## src/rtl/difftest_step_batcher.sv

```systemverilog
// difftest_step_batcher
// Collects per-cycle instruction-commit pulses into batched step counts for
// the difftest endpoint, and turns a core trap event into the 64-bit exit
// code the endpoint consumes. Every commit is stepped before exit is raised.
//
// Ports:
//   clock          sole clock
//   reset          asynchronous, active-low reset
//   commit_valid   one bit per instruction committed this cycle
//   force_flush    emit all pending commits now
//   trap_valid     single-cycle pulse: core hit a trap instruction
//   trap_good      qualifies trap_valid (1 = good trap)
//   trap_code      trap code, valid with trap_valid
//   difftest_step  commits to step this cycle (0 = no step), registered
//   difftest_exit  0 = running, all-ones = good exit, else error code
//
// Optional feature macro: DIFFTEST_BATCH_STATS_EN
//   When defined, adds stat_batches (emit cycles with nonzero step, 32 bits)
//   and stat_commits (sum of emitted step values, 64 bits); both wrap.
module difftest_step_batcher #(
  parameter int NUM_PORTS       = 6,
  parameter int STEPWIDTH       = 8,
  parameter int BATCH_THRESHOLD = 32,
  parameter int FLUSH_TIMEOUT   = 64
) (
  input  logic                 clock,
  input  logic                 reset,
  input  logic [NUM_PORTS-1:0] commit_valid,
  input  logic                 force_flush,
  input  logic                 trap_valid,
  input  logic                 trap_good,
  input  logic [31:0]          trap_code,
  output logic [STEPWIDTH-1:0] difftest_step,
  output logic [63:0]          difftest_exit
`ifdef DIFFTEST_BATCH_STATS_EN
  ,
  output logic [31:0]          stat_batches,
  output logic [63:0]          stat_commits
`endif
);

  // Pending/total width leaves two bits of headroom above a full step.
  localparam int PW = STEPWIDTH + 2;
  // Timer wide enough to reach FLUSH_TIMEOUT-1 and then saturate.
  localparam int TW = $clog2(FLUSH_TIMEOUT + 1) + 1;

  localparam logic [PW-1:0] STEP_MAX_P  = {2'b00, {STEPWIDTH{1'b1}}};
  localparam logic [PW-1:0] THRESHOLD_P = PW'(BATCH_THRESHOLD);
  localparam logic [TW-1:0] TIMEOUT_P   = TW'(FLUSH_TIMEOUT - 1);
  localparam logic [TW-1:0] TIMER_MAX_P = {TW{1'b1}};

  typedef enum logic [1:0] {
    ST_RUN   = 2'd0,
    ST_DRAIN = 2'd1,
    ST_EXIT  = 2'd2
  } state_t;

  state_t          state_r, state_nx_s;
  logic [PW-1:0]   pending_r, pending_nx_s;
  logic [TW-1:0]   timer_r, timer_nx_s;
  logic            good_r, good_nx_s;
  logic [31:0]     code_r, code_nx_s;
  logic [STEPWIDTH-1:0] step_nx_s;
  logic [63:0]     exit_nx_s;

  logic [PW-1:0]   inc_s;
  logic [PW-1:0]   total_s;
  logic [PW-1:0]   emit_val_s;
  logic [PW-1:0]   residual_s;
  logic            trap_s;
  logic            emit_s;

  // Number of set bits in the commit vector.
  function automatic logic [PW-1:0] popcount(input logic [NUM_PORTS-1:0] v);
    logic [PW-1:0] c;
    c = '0;
    for (int i = 0; i < NUM_PORTS; i++) begin
      c = c + PW'(v[i]);
    end
    return c;
  endfunction

  // Batch arithmetic, emit decision, next state and next outputs.
  always_comb begin
    state_nx_s   = state_r;
    pending_nx_s = pending_r;
    timer_nx_s   = timer_r;
    good_nx_s    = good_r;
    code_nx_s    = code_r;
    step_nx_s    = '0;
    exit_nx_s    = difftest_exit;

    // Commits only count while running; DRAIN and EXIT ignore them.
    if (state_r == ST_RUN) begin
      inc_s = popcount(commit_valid);
    end else begin
      inc_s = '0;
    end
    total_s = pending_r + inc_s;

    if (total_s > STEP_MAX_P) begin
      emit_val_s = STEP_MAX_P;
    end else begin
      emit_val_s = total_s;
    end
    residual_s = total_s - emit_val_s;

    // A trap entry drains like DRAIN does, so the trap batch goes out at once.
    trap_s = (state_r == ST_RUN) && trap_valid;
    emit_s = (total_s != '0) &&
             ((total_s >= THRESHOLD_P) ||
              force_flush ||
              ((timer_r >= TIMEOUT_P) && (pending_r != '0)) ||
              trap_s ||
              (state_r == ST_DRAIN));

    case (state_r)
      ST_RUN, ST_DRAIN: begin
        if (emit_s) begin
          step_nx_s    = emit_val_s[STEPWIDTH-1:0];
          pending_nx_s = residual_s;
          timer_nx_s   = '0;
        end else begin
          step_nx_s    = '0;
          pending_nx_s = total_s;
          if (total_s == '0) begin
            timer_nx_s = '0;
          end else if ((pending_r != '0) && (timer_r != TIMER_MAX_P)) begin
            timer_nx_s = timer_r + TW'(1);
          end else begin
            timer_nx_s = timer_r;
          end
        end

        if (trap_s) begin
          good_nx_s = trap_good;
          code_nx_s = trap_code;
        end else begin
          good_nx_s = good_r;
          code_nx_s = code_r;
        end

        // Leave for EXIT once nothing is left to step; exit rises one cycle
        // after the final step so the endpoint checks that batch first.
        if (trap_s || (state_r == ST_DRAIN)) begin
          if (pending_nx_s == '0) begin
            state_nx_s = ST_EXIT;
          end else begin
            state_nx_s = ST_DRAIN;
          end
        end else begin
          state_nx_s = state_r;
        end
      end

      ST_EXIT: begin
        step_nx_s  = '0;
        state_nx_s = ST_EXIT;
        if (good_r) begin
          exit_nx_s = 64'hFFFF_FFFF_FFFF_FFFF;
        end else if (code_r == 32'h0) begin
          // A zero code would read as "running"; report it as 1 instead.
          exit_nx_s = 64'h0000_0000_0000_0001;
        end else begin
          exit_nx_s = {32'h0, code_r};
        end
      end

      default: begin
        state_nx_s   = ST_RUN;
        pending_nx_s = '0;
        timer_nx_s   = '0;
        step_nx_s    = '0;
      end
    endcase
  end

  // State, batch bookkeeping and registered outputs.
  always_ff @(posedge clock or negedge reset) begin
    if (!reset) begin
      state_r       <= ST_RUN;
      pending_r     <= '0;
      timer_r       <= '0;
      good_r        <= 1'b0;
      code_r        <= 32'h0;
      difftest_step <= '0;
      difftest_exit <= 64'h0;
    end else begin
      state_r       <= state_nx_s;
      pending_r     <= pending_nx_s;
      timer_r       <= timer_nx_s;
      good_r        <= good_nx_s;
      code_r        <= code_nx_s;
      difftest_step <= step_nx_s;
      difftest_exit <= exit_nx_s;
    end
  end

`ifdef DIFFTEST_BATCH_STATS_EN
  // Emission statistics, updated on the same edge as difftest_step.
  always_ff @(posedge clock or negedge reset) begin
    if (!reset) begin
      stat_batches <= 32'h0;
      stat_commits <= 64'h0;
    end else if (step_nx_s != '0) begin
      stat_batches <= stat_batches + 32'h1;
      stat_commits <= stat_commits + 64'(step_nx_s);
    end else begin
      stat_batches <= stat_batches;
      stat_commits <= stat_commits;
    end
  end
`endif

endmodule
```

## config.mk

```make
export PLATFORM = asap7
export DESIGN_NAME = difftest_step_batcher
export DESIGN_NICKNAME = d
export VERILOG_FILES = /design/src/rtl/difftest_step_batcher.sv
export SDC_FILE = /design/constraint.sdc
export NUM_CORES = 1
export LEC_CHECK = 0
export BUFFER_PORTS_ARGS = -buffer_cell BUFx2_ASAP7_75t_R
export CORE_MARGIN = 2
export CORE_UTILIZATION = 40
export CORNER = TC
export CTS_CLUSTER_DIAMETER = 5
export DETAILED_ROUTE_END_ITERATION = 16
export PLACE_DENSITY = 0.62
export RECOVER_POWER = 25
export SYNTH_ARGS = -nofsm -noshare
export SYNTH_HDL_FRONTEND = slang
export SYNTH_SLANG_ARGS = --single-unit
```

## constraint.sdc

```tcl
# times in ps, capacitances in fF
create_clock -name clock -period 1240 [get_ports clock]
set_input_delay 186 -clock clock [delete_from_list [all_inputs] [get_ports clock]]
set_output_delay 186 -clock clock [all_outputs]
set_load 5 [all_outputs]
```

==> flow_summary.toml, run 1 <==
[sta]
rsz0062_at_grt = "no"
fmax_ghz = 1.25
fin_skew_ps = 6.35
period_share_pct = 64.5
fin_crit_ps = 799
max_slew_margin_pct = 18.0
max_slew.worst_pin.slew_ps = 262
hold_slack_ps = 56.4
tns_ps = 0
final-hold-violation-count = 0
finalSetupViolations = 0
slew_violations = 0

[grt]
grt_usage_pct = 6.18
grt_max_degree = 67
grt_pass1_vias = 4743
gr-total-overflow = 0
grt_pass1_wl_um = 2460

[yosys]
synth_top_area_cell = "DFFASRHQNx1"
ys_warn_count = 1
synth-main-ff-cell = "DFFASRHQNx1"
ys_async_sr_fraction_pct = 100
synthTopCellsByArea = "DFFASRHQNx1 (49%), AO21x1 (6.0%), AOI21x1 (5.6%), BUFx2 (5.3%), NOR2x1 (5.2%)"
avgSynthCellArea_um2 = 0.144
yosysMostFrequentCell = "DFFASRHQNx1"
synthCells = 510
syn_area_um2 = 73.3
yosys.area.top_type_share_pct = 48.6
synthTopCellsByCount = "DFFASRHQNx1 (94), INVx1 (72), BUFx2 (53)"
synth_seq_area_share_pct = 48.6
ys_ff_latch = 94
ys_types = 38

[clocking]
cts.sinks = 94
cts_setup_buffers = 0
cts_hold_buf = 0
ctsLongestPathBuffers = 2
numCtsBuffers = 9
cts_tree = "done"
insertion_delay_ps = 68
clk_pin_slew_ps = 27
cts.htree.levels = 3
ctsResizeCount = 0
cts-root-buf = "BUFx4"

[setup_path]
r2r-start = "state_r[1]$_DFFE_PN0P_"
path_max_fanout = 8
crit_required_ps = 1288
endpoint_kind = "flop"
cp-start-kind = "primary input"
crit_type = "in2reg"
r2r_end = "state_r[1]$_DFFE_PN0P_"
r2r_slack_ps = 672
worstPathArrival_ps = 847
reg2reg_depth = 9
crit_start = "commit_valid[1]"

[place]
dpl.hpwl_um = 1160
io_buffers = 114
gp_congestion = 0.565

[floorplan]
fp.dieW_um = 17.5
fp.dieH_um = 17.5
initial_core_util_pct = 41.2
die-area_um2 = 308
rows = 49
core_area_um2 = 178
pin_count = 115

[routing]
routed_wl_um = 1580
antenna_left = 0
drtPass1Iterations = 4
drt-vias-per-instance = 6.54
route.detailed.drc = 0
num_vias = 5097
routedWlPerCell_um = 2.02
dr.first_iter.drc_count = 129

[run]
maxCapViolCount = 0

[final_layout]
drive_gt1_share_pct = 27.8
finalNetCount = 724
diodes = 0
syn_to_final_growth_pct = 17.8

[pwr]
leakage_nw = 56.1
irDropWorstVdd_mv = 1.32
powerDensity_nw_per_um2 = 5650

[worst_hold_path]
worstHoldStart = "difftest_exit[27]$_DFFE_PN0P_"
min_to = "difftest_exit[27]$_DFFE_PN0P_"
min_path_cells = 1
hp-class = "reg2reg"

[run_status]
status = "completed"
## worst max path at each step
| stage | to | slack, ps | cells after the start |
|---|---|---|---|
| final | state_r[1]$_DFFE_PN0P_ | 441 | 14 |
| after global routing | state_r[1]$_DFFE_PN0P_ | 418 | 14 |
| after CTS | state_r[1]$_DFFE_PN0P_ | 438 | 14 |
| after detailed placement | state_r[1]$_DFFE_PN0P_ | 366 | 14 |
| after global placement | state_r[1]$_DFFE_PN0P_ | 380 | 14 |
| after floorplan | state_r[1]$_DFFE_PN0P_ | 477 | 15 |
## registers in the layout, indices dropped and copies added (netlist names)
signal / count
difftest_exit: 33
code_r: 32
pending_r: 10
difftest_step: 8
timer_r: 8
state_r: 2
good_r: 1
## worst max-delay path, stage by stage
cell,delay (ps)
BUFx2,16
INVx1,14
FAx1,59
FAx1,67
INVx1,16
AND2x2,24
FAx1,80
OR2x2,41
FAx1,145
AND4x1,75
AND5x2,49
XOR2x1,22
AO21x1,23
AO32x2,29
## cells by family (layout without fill, tap and decap cells)
family,count (synthesis),count (layout),synth area share (%)
and+or+nand+nor,143,143,18.5
buffers and inverters,127,205,9.88
AOI/OAI and AO/OA,125,125,18.3
other,1,94,0.0596
DFF,94,94,48.6
adders and majority gates,4,4,1.11
xor gates and xnor gates,16,16,3.54
## layout make-up
type                            count  area, µm²
Clock inverter                      4      0.379
Tie cell                           94       4.11
Sequential cell                    94       35.6
Tap cell                           98       2.86
Timing Repair Buffer              118       8.65
Clock buffer                       11       1.20
Inverter                           72       3.15
Fill cell                         939       91.5
Multi-Input combinational cell    288       30.4
## power breakdown
part / internal (W) / leakage [nW] / total (W) / switching, W
clock network: 0.0000191 / 1.91 / 0.0000499 / 0.0000308
logic: 0.000103 / 38.2 / 0.000272 / 0.000169
registers: 0.000132 / 16.0 / 0.000166 / 0.0000337
total: 0.000254 / 56.1 / 0.000488 / 0.000233
## cells in the final DEF (no fill, tap or decap), drive strengths merged, types with 8 or more instances in the layout
| master | synthesis | layout |
|---|---|---|
| AND3 | 37 | 37 |
| AND4 | 14 | 14 |
| AO21 | 50 | 50 |
| AOI21 | 35 | 35 |
| BUF | 55 | 129 |
| DFFASRHQN | 94 | 94 |
| INV | 72 | 76 |
| NAND2 | 8 | 8 |
| NOR2 | 44 | 44 |
| OA21 | 12 | 12 |
| OR2 | 11 | 11 |
| TIEHI | 1 | 94 |
| XNOR2 | 14 | 14 |
## stage by stage
step / power (W) / setup slack (ps) / utilization (%) / cells / area, µm²
after floorplan: 0.000403 / 477 / - / 603 / 77.4
after global placement: 0.000441 / 380 / 47.7 / 764 / 84.8
after detailed placement: 0.000443 / 366 / 47.7 / 764 / 84.8
after CTS: 0.000492 / 438 / 48.6 / 779 / 86.4
after global routing: 0.000508 / 418 / 48.6 / 779 / 86.4
final: 0.000488 / 441 / 48.6 / 779 / 86.4
## metal layers
metal | GRT usage (%) | wire length, µm | up-vias
M7 | 0 | 0 | -
M6 | 0 | 0 | 0
M5 | 2.20 | 97 | 0
M4 | 2.19 | 131 | 89
M3 | 12.9 | 796 | 296
M2 | 12.8 | 551 | 2813
M1 | - | - | 1899
Power figures use the tool's default switching activity.
==> inputs of run 2 (changes only) <==
Clock period 1240 ps to 805 ps, I/O delays scaled along.
==> run 2 against run 1 <==
- count of clock-buffer cells in the layout unchanged
- die area stayed put
- via count down 0.33%
- global-route usage up 0.077 points
- routed wire length up 0.38%
- register-to-register slack worse by 360 ps
- cell count up 0.26%
- critical path depth rose by 2
- clock power increased by 65%
- largest power group unchanged
==> flow_summary.toml, run 2 (synthesis results as in run 1) <==
[run_status]
status = "completed"

[grt]
grt_max_degree = 67
grt_usage_pct = 6.25
gr-total-overflow = 0
grt_pass1_wl_um = 2500
grt_pass1_vias = 4899

[floorplan]
rows = 49
initial_core_util_pct = 41.2
fp.dieW_um = 17.5
fp.dieH_um = 17.5
die-area_um2 = 308
core_area_um2 = 178
pin_count = 115

[pwr]
cellInternalPower_w = 0.000396
powerDensity_nw_per_um2 = 8730
switchingPower_w = 0.000363
leakage_nw = 56.5
power_w = 0.000759
irDropWorstVdd_mv = 1.84
power_frac_comb_pct = 55.5
p_seq_share_pct = 33.6
p_sw_share_pct = 47.8
clkPwrFrac_pct = 10.9

[place]
dpl.hpwl_um = 1180
io_buffers = 114
place_ws_ps = 56.7
dp.cells = 765
gp_congestion = 0.561

[routing]
route.detailed.drc = 0
num_vias = 5080
drt-vias-per-instance = 6.50
routed_wl_um = 1580
drtPass1Iterations = 4
dr.first_iter.drc_count = 144
antenna_left = 0
routedWlPerCell_um = 2.03

[setup_path]
cp-start-kind = "primary input"
cp_slowest_stage_delay_ps = 81
crit_top_cell = "FAx1"
path_max_fanout = 7
endpoint_kind = "flop"
crit_type = "in2reg"
worstPathArrival_ps = 723
crit_start = "commit_valid[0]"
cp_cell_sequence = "BUFx2 > INVx1 > FAx1 > FAx1 > INVx1 > AND2x2 > FAx1 > OR2x2 > FAx1 > XNOR2x2 > XNOR2x2 > AND4x1 > AND5x2 > XOR2x1 > AO21x1 > AO32x2"
r2r-start = "state_r[1]$_DFFE_PN0P_"
slowest_stage = "FAx1"
crit_required_ps = 853

[clocking]
cts.htree.levels = 3
cts.sinks = 94
ctsResizeCount = 0
cts_setup_buffers = 0
cts_hold_buf = 0
cts_tree = "done"
cts-root-buf = "BUFx4"
ctsLongestPathBuffers = 2
numCtsBuffers = 9
insertion_delay_ps = 68
clk_pin_slew_ps = 28

[sta]
slew_violations = 0
period_share_pct = 83.9
tns_ps = 0
rsz0062_at_grt = "no"
setup_slack_ps = 130
max_slew.worst_pin.slew_ps = 249
fin_skew_ps = 5.48
fmax_ghz = 1.48
max_slew_margin_pct = 22.2
fin_crit_ps = 675
finalSetupViolations = 0
final-hold-violation-count = 0

[final_layout]
utilization_pct = 48.8
regMostFlops = "difftest_exit"
largestRegisters = "difftest_exit: 33 flops, code_r: 32 flops, pending_r: 10 flops"
syn_to_final_growth_pct = 18.4
diodes = 0
finalNetCount = 725
largest_reg_flops = 33
final_cell_mix = "BUFx2 (115), DFFASRHQNx1 (94), TIEHIx1 (94)"
final_cells = 781
final_common_cell = "BUFx2"
drive_gt1_share_pct = 28.0

[worst_hold_path]
worstHoldStart = "difftest_exit[15]$_DFFE_PN0P_"
hp-class = "reg2reg"

[run]
maxCapViolCount = 0
## run 2: cell count changes in the layout (fill, tap and decap cells not counted), sizes merged
cell and delta:
BUF +1, CKINVDC +1
## run 2: layout make-up
type / count / area [µm²]
clock inverters: 5 / 0.700
tie cells: 94 / 4.11
fillers: 917 / 91.0
flip-flops and latches: 94 / 35.6
repair buffers: 119 / 8.73
well taps: 98 / 2.86
inverters: 72 / 3.15
clock buffers: 11 / 1.27
multi-input cells: 288 / 30.4
## run 2: worst paths after layout
check                                                 to  slack, ps  cells after the start
setup / recovery                  state_r[1]$_DFFE_PN0P_        130                     16
hold / removal             difftest_exit[15]$_DFFE_PN0P_         56                      1
max in group asynchronous       pending_r[1]$_DFFE_PN0N_        540                      2
min in group asynchronous  difftest_exit[22]$_DFFE_PN0P_         80                      1
setup reg to reg                pending_r[9]$_DFFE_PN0N_        310                     11
hold reg to reg            difftest_exit[15]$_DFFE_PN0P_         56                      1
## run 2: power groups by stage
stage | registers, W | clock network (W) | logic [W]
floorplan | 0.000247 | 0 | 0.000373
global placement | 0.000259 | 0 | 0.000422
detailed placement | 0.000260 | 0 | 0.000426
CTS | 0.000256 | 0.0000838 | 0.000426
global route | 0.000259 | 0.0000876 | 0.000443
finish | 0.000255 | 0.0000823 | 0.000421
## run 2: through the flow
step	instance area (µm²)	hold WS, ps
after floorplan	77.4	56.1
final	86.9	56.3
after global placement	84.9	57.9
after detailed placement	84.9	58.4
after global routing	86.9	58.2
after CTS	86.9	57.0
## run 2: worst max-delay path, delay by kind of cell
kind / cells / cell delay [ps]
AOI/OAI and AO/OA: 2 / 52
xor gates and xnor gates: 3 / 102
adders and majority gates: 4 / 235
buffers and inverters: 3 / 44
and+or+nand+nor: 4 / 166
## run 2: metal layers
| metal | vias up | global-route usage [%] | wire [µm] |
|---|---|---|---|
| M7 | - | 0 | 0 |
| M5 | 0 | 2.68 | 106 |
| M4 | 91 | 1.69 | 111 |
| M1 | 1901 | - | - |
| M6 | 0 | 0 | 0 |
| M3 | 266 | 13.1 | 793 |
| M2 | 2822 | 12.9 | 570 |
==> inputs of run 3 (changes only) <==
Settings changed: ABC_AREA set to 1, PLACE_DENSITY 0.62 to 0.64.
Clock period 805 ps to 560 ps, I/O delays scaled along.
==> run 3 against run 2 <==
- the run now ends with slew limit, setup timing unresolved
- via count is 1.2% lower
- clock skew is 0.79 ps lower
- largest cell class unchanged
- global-route usage is 0.061 points higher
==> flow_summary.toml, run 3 <==
[run_status]
status = "finished with violations"
violations = "slew limit, setup timing"

[final_layout]
final_area_um2 = 92.9
num-fill-cells = 956
final_cells = 826
utilization_pct = 52.2
syn_to_final_growth_pct = 27.1
multi_input_area_um2 = 30.1
regMostFlops = "difftest_exit"
largest_reg_flops = 33
largestRegisters = "difftest_exit: 33 flops, code_r: 32 flops, pending_r: 10 flops"
regArea_um2 = 35.6
diodes = 0
finalNetCount = 771
drive_gt1_share_pct = 33.2
final_common_cell = "BUFx2"
final_cell_mix = "BUFx2 (112), DFFASRHQNx1 (94), TIEHIx1 (94)"

[sta]
max_slew.worst_pin.slew_ps = 345
max_slew_margin_pct = -7.75
fin_skew_ps = 4.69
fmax_ghz = 1.57
rsz0062_at_grt = "yes"
final-hold-violation-count = 0
slew_violations = 80
fin_crit_ps = 635
setup_slack_ps = -75.0
finalSetupViolations = 25
tns_ps = -1021
period_share_pct = 113
hold_slack_ps = 35.2

[floorplan]
pin_count = 115
initial_core_util_pct = 41.1
die-area_um2 = 307
fp.dieW_um = 17.5
rows = 49
fp.dieH_um = 17.5
core_area_um2 = 178

[clocking]
numCtsBuffers = 9
cts_tree = "done"
ctsLongestPathBuffers = 2
cts_hold_buf = 0
cts.sinks = 94
clk_pin_slew_ps = 27
cts-root-buf = "BUFx4"
insertion_delay_ps = 65
cts.htree.levels = 3

[setup_path]
worstPathArrival_ps = 682
crit_buf_inv = 7
crit_top_cell = "NOR2x1"
crit_type = "in2reg"
reg2reg_depth = 18
cp_slowest_stage_delay_ps = 68
r2r-start = "state_r[0]$_DFFE_PN0P_"
r2r_slack_ps = 82
endpoint_kind = "flop"
r2r_end = "timer_r[2]$_DFFE_PN0P_"
cp-start-kind = "primary input"
crit_required_ps = 607
path_max_fanout = 3
slowest_stage = "FAx1"
crit_start = "commit_valid[3]"
critical-path-top-delay-family = "adder cells"
cp_cell_sequence = "BUFx12f > INVx5 > FAx1 > BUFx3 > FAx1 > NOR2x1 > FAx1 > BUFx3 > NOR2x1 > INVx2 > FAx1 > BUFx3 > INVx2 > NOR2x1 > AND2x2 > NAND2x2 > OAI21x1 > NAND2x1 > NOR2x1 > NAND2x1 > XOR2x1 > NOR2x1 > NAND2x1 > AND2x4"

[yosys]
synthTopCellsByCount = "DFFASRHQNx1 (94), INVx1 (82), NOR2x1 (65)"
syn_area_um2 = 73.1
synthTopCellsByArea = "DFFASRHQNx1 (49%), NOR2x1 (7.8%), AOI22x1 (6.2%), AO21x1 (5.0%), INVx1 (4.9%)"
synthCells = 498
avgSynthCellArea_um2 = 0.147
yosysMostFrequentCell = "DFFASRHQNx1"
ys_async_sr_fraction_pct = 100
synth-main-ff-cell = "DFFASRHQNx1"
synth_seq_area_share_pct = 48.8
synth_top_area_cell = "DFFASRHQNx1"
ys_ff_latch = 94
ys_types = 37
yosys.area.top_type_share_pct = 48.8
ys_warn_count = 1

[worst_hold_path]
min_to = "code_r[11]$_DFFE_PN0P_"
worstHoldStart = "trap_code[11]"
hp-class = "in2reg"
min_path_cells = 2

[pwr]
leakage_nw = 82.0
powerDensity_nw_per_um2 = 3180
irDropWorstVdd_mv = 1.28

[routing]
routedWlPerCell_um = 1.91
m2_length_um = 559
num_vias = 5020
drt-vias-per-instance = 6.08
wl_m3_um = 787
drtPass1Iterations = 3
routed_wl_um = 1580
antenna_left = 0
route.detailed.drc = 0
top_layer = "M5"
dr.first_iter.drc_count = 117
m4_length_um = 183

[run]
maxCapViolCount = 0

[place]
dp.cells = 795
io_buffers = 114
dpl.hpwl_um = 1210
gp_congestion = 0.540
dpl_cell_area_um2 = 88.9

[grt]
gr-total-overflow = 0
grt_max_degree = 80
grt_pass1_wl_um = 2500
grt_pass1_vias = 4764
grt_usage_pct = 6.31
-- run 3: cell types whose count changed after synthesis, sizes merged, moves of 12 or more --
cell / delta
AOI22: +31
AND3: -30
AOI21: -24
NOR2: +23
INV: +13
NAND2: +12
XNOR2: -12
-- run 3: area by class of cell --
class / count / share of cell area (%)
tie: 94 / 4.43
tap: 98 / 3.08
timing repair buffer: 172 / 15.3
multi-input combinational: 268 / 32.4
clock inverter: 2 / 0.204
sequential: 94 / 38.4
inverter: 85 / 4.63
clock buffer: 13 / 1.63
-- run 3: through the flow --
step / total power, W / setup slack [ps]
global placement: 0.000183 / -167
detailed placement: 0.000183 / -178
CTS: 0.000297 / -71.5
floorplan: 0.000170 / -176
finish: 0.000295 / -75.0
global route: 0.000305 / -95.0
-- run 3: cell families (layout without fill, tap and decap cells) --
| logic type | Yosys count | after routing | synth area share (%) |
|---|---|---|---|
| AOI/OAI and AO/OA | 122 | 122 | 19.0 |
| xor gates and xnor gates | 12 | 12 | 2.65 |
| adders and majority gates | 4 | 4 | 1.12 |
| buffers and inverters | 135 | 272 | 10.4 |
| DFF | 94 | 94 | 48.8 |
| other | 1 | 94 | 0.0598 |
| and+or+nand+nor | 130 | 130 | 18.0 |
-- run 3: timing repair --
item / 4_1_cts / 5_1_grt
pin swaps: 29 / 19
setup buffers: 14 / 4
setup endpoints to repair: 25 / 25
gates resized for setup: 16 / 2
-- run 3: metal layers --
| metal | track usage [%] | up-vias |
|---|---|---|
| M6 | 0 | 0 |
| M2 | 13.1 | 2722 |
| M4 | 3.50 | 73 |
| M5 | 1.56 | 0 |
| M3 | 12.7 | 305 |
| M7 | 0 | - |
| M1 | - | 1920 |
-- run 3: report_power, final --
group          internal [W]  switching (W)  leakage [nW]  total [W]
Clock             0.0000506      0.0000640          2.09   0.000115
Sequential         0.000153              0          17.9   0.000153
Combinational     0.0000113      0.0000163          62.0  0.0000277
-- run 3: worst max-delay path by stage --
stage | endpoint | slack (ps) | cells after the start
2_1_floorplan | state_r[0]$_DFFE_PN0P_ | -176 | 20
3_3_place_gp | state_r[0]$_DFFE_PN0P_ | -167 | 22
3_5_place_dp | state_r[0]$_DFFE_PN0P_ | -178 | 22
4_1_cts | timer_r[2]$_DFFE_PN0P_ | -72 | 24
5_1_grt | timer_r[2]$_DFFE_PN0P_ | -95 | 24
6_report | state_r[0]$_DFFE_PN0P_ | -75 | 24
-- run 3: worst reg2reg max path, stage by stage (launching register included) --
cell and delay, ps:
DFFASRHQNx1 87, NAND2x2 41, NOR2x1 24, INVx2 12, FAx1 42, BUFx3 29, AOI21x1 13, OAI21x1 12
AOI21x1 13, NAND2x1 19, AOI21x1 17, NAND2x2 30, INVx3 15, NAND3x2 15, INVx2 11, AOI21x1 26
BUFx3 32, NOR2x1 11, AO21x2 26
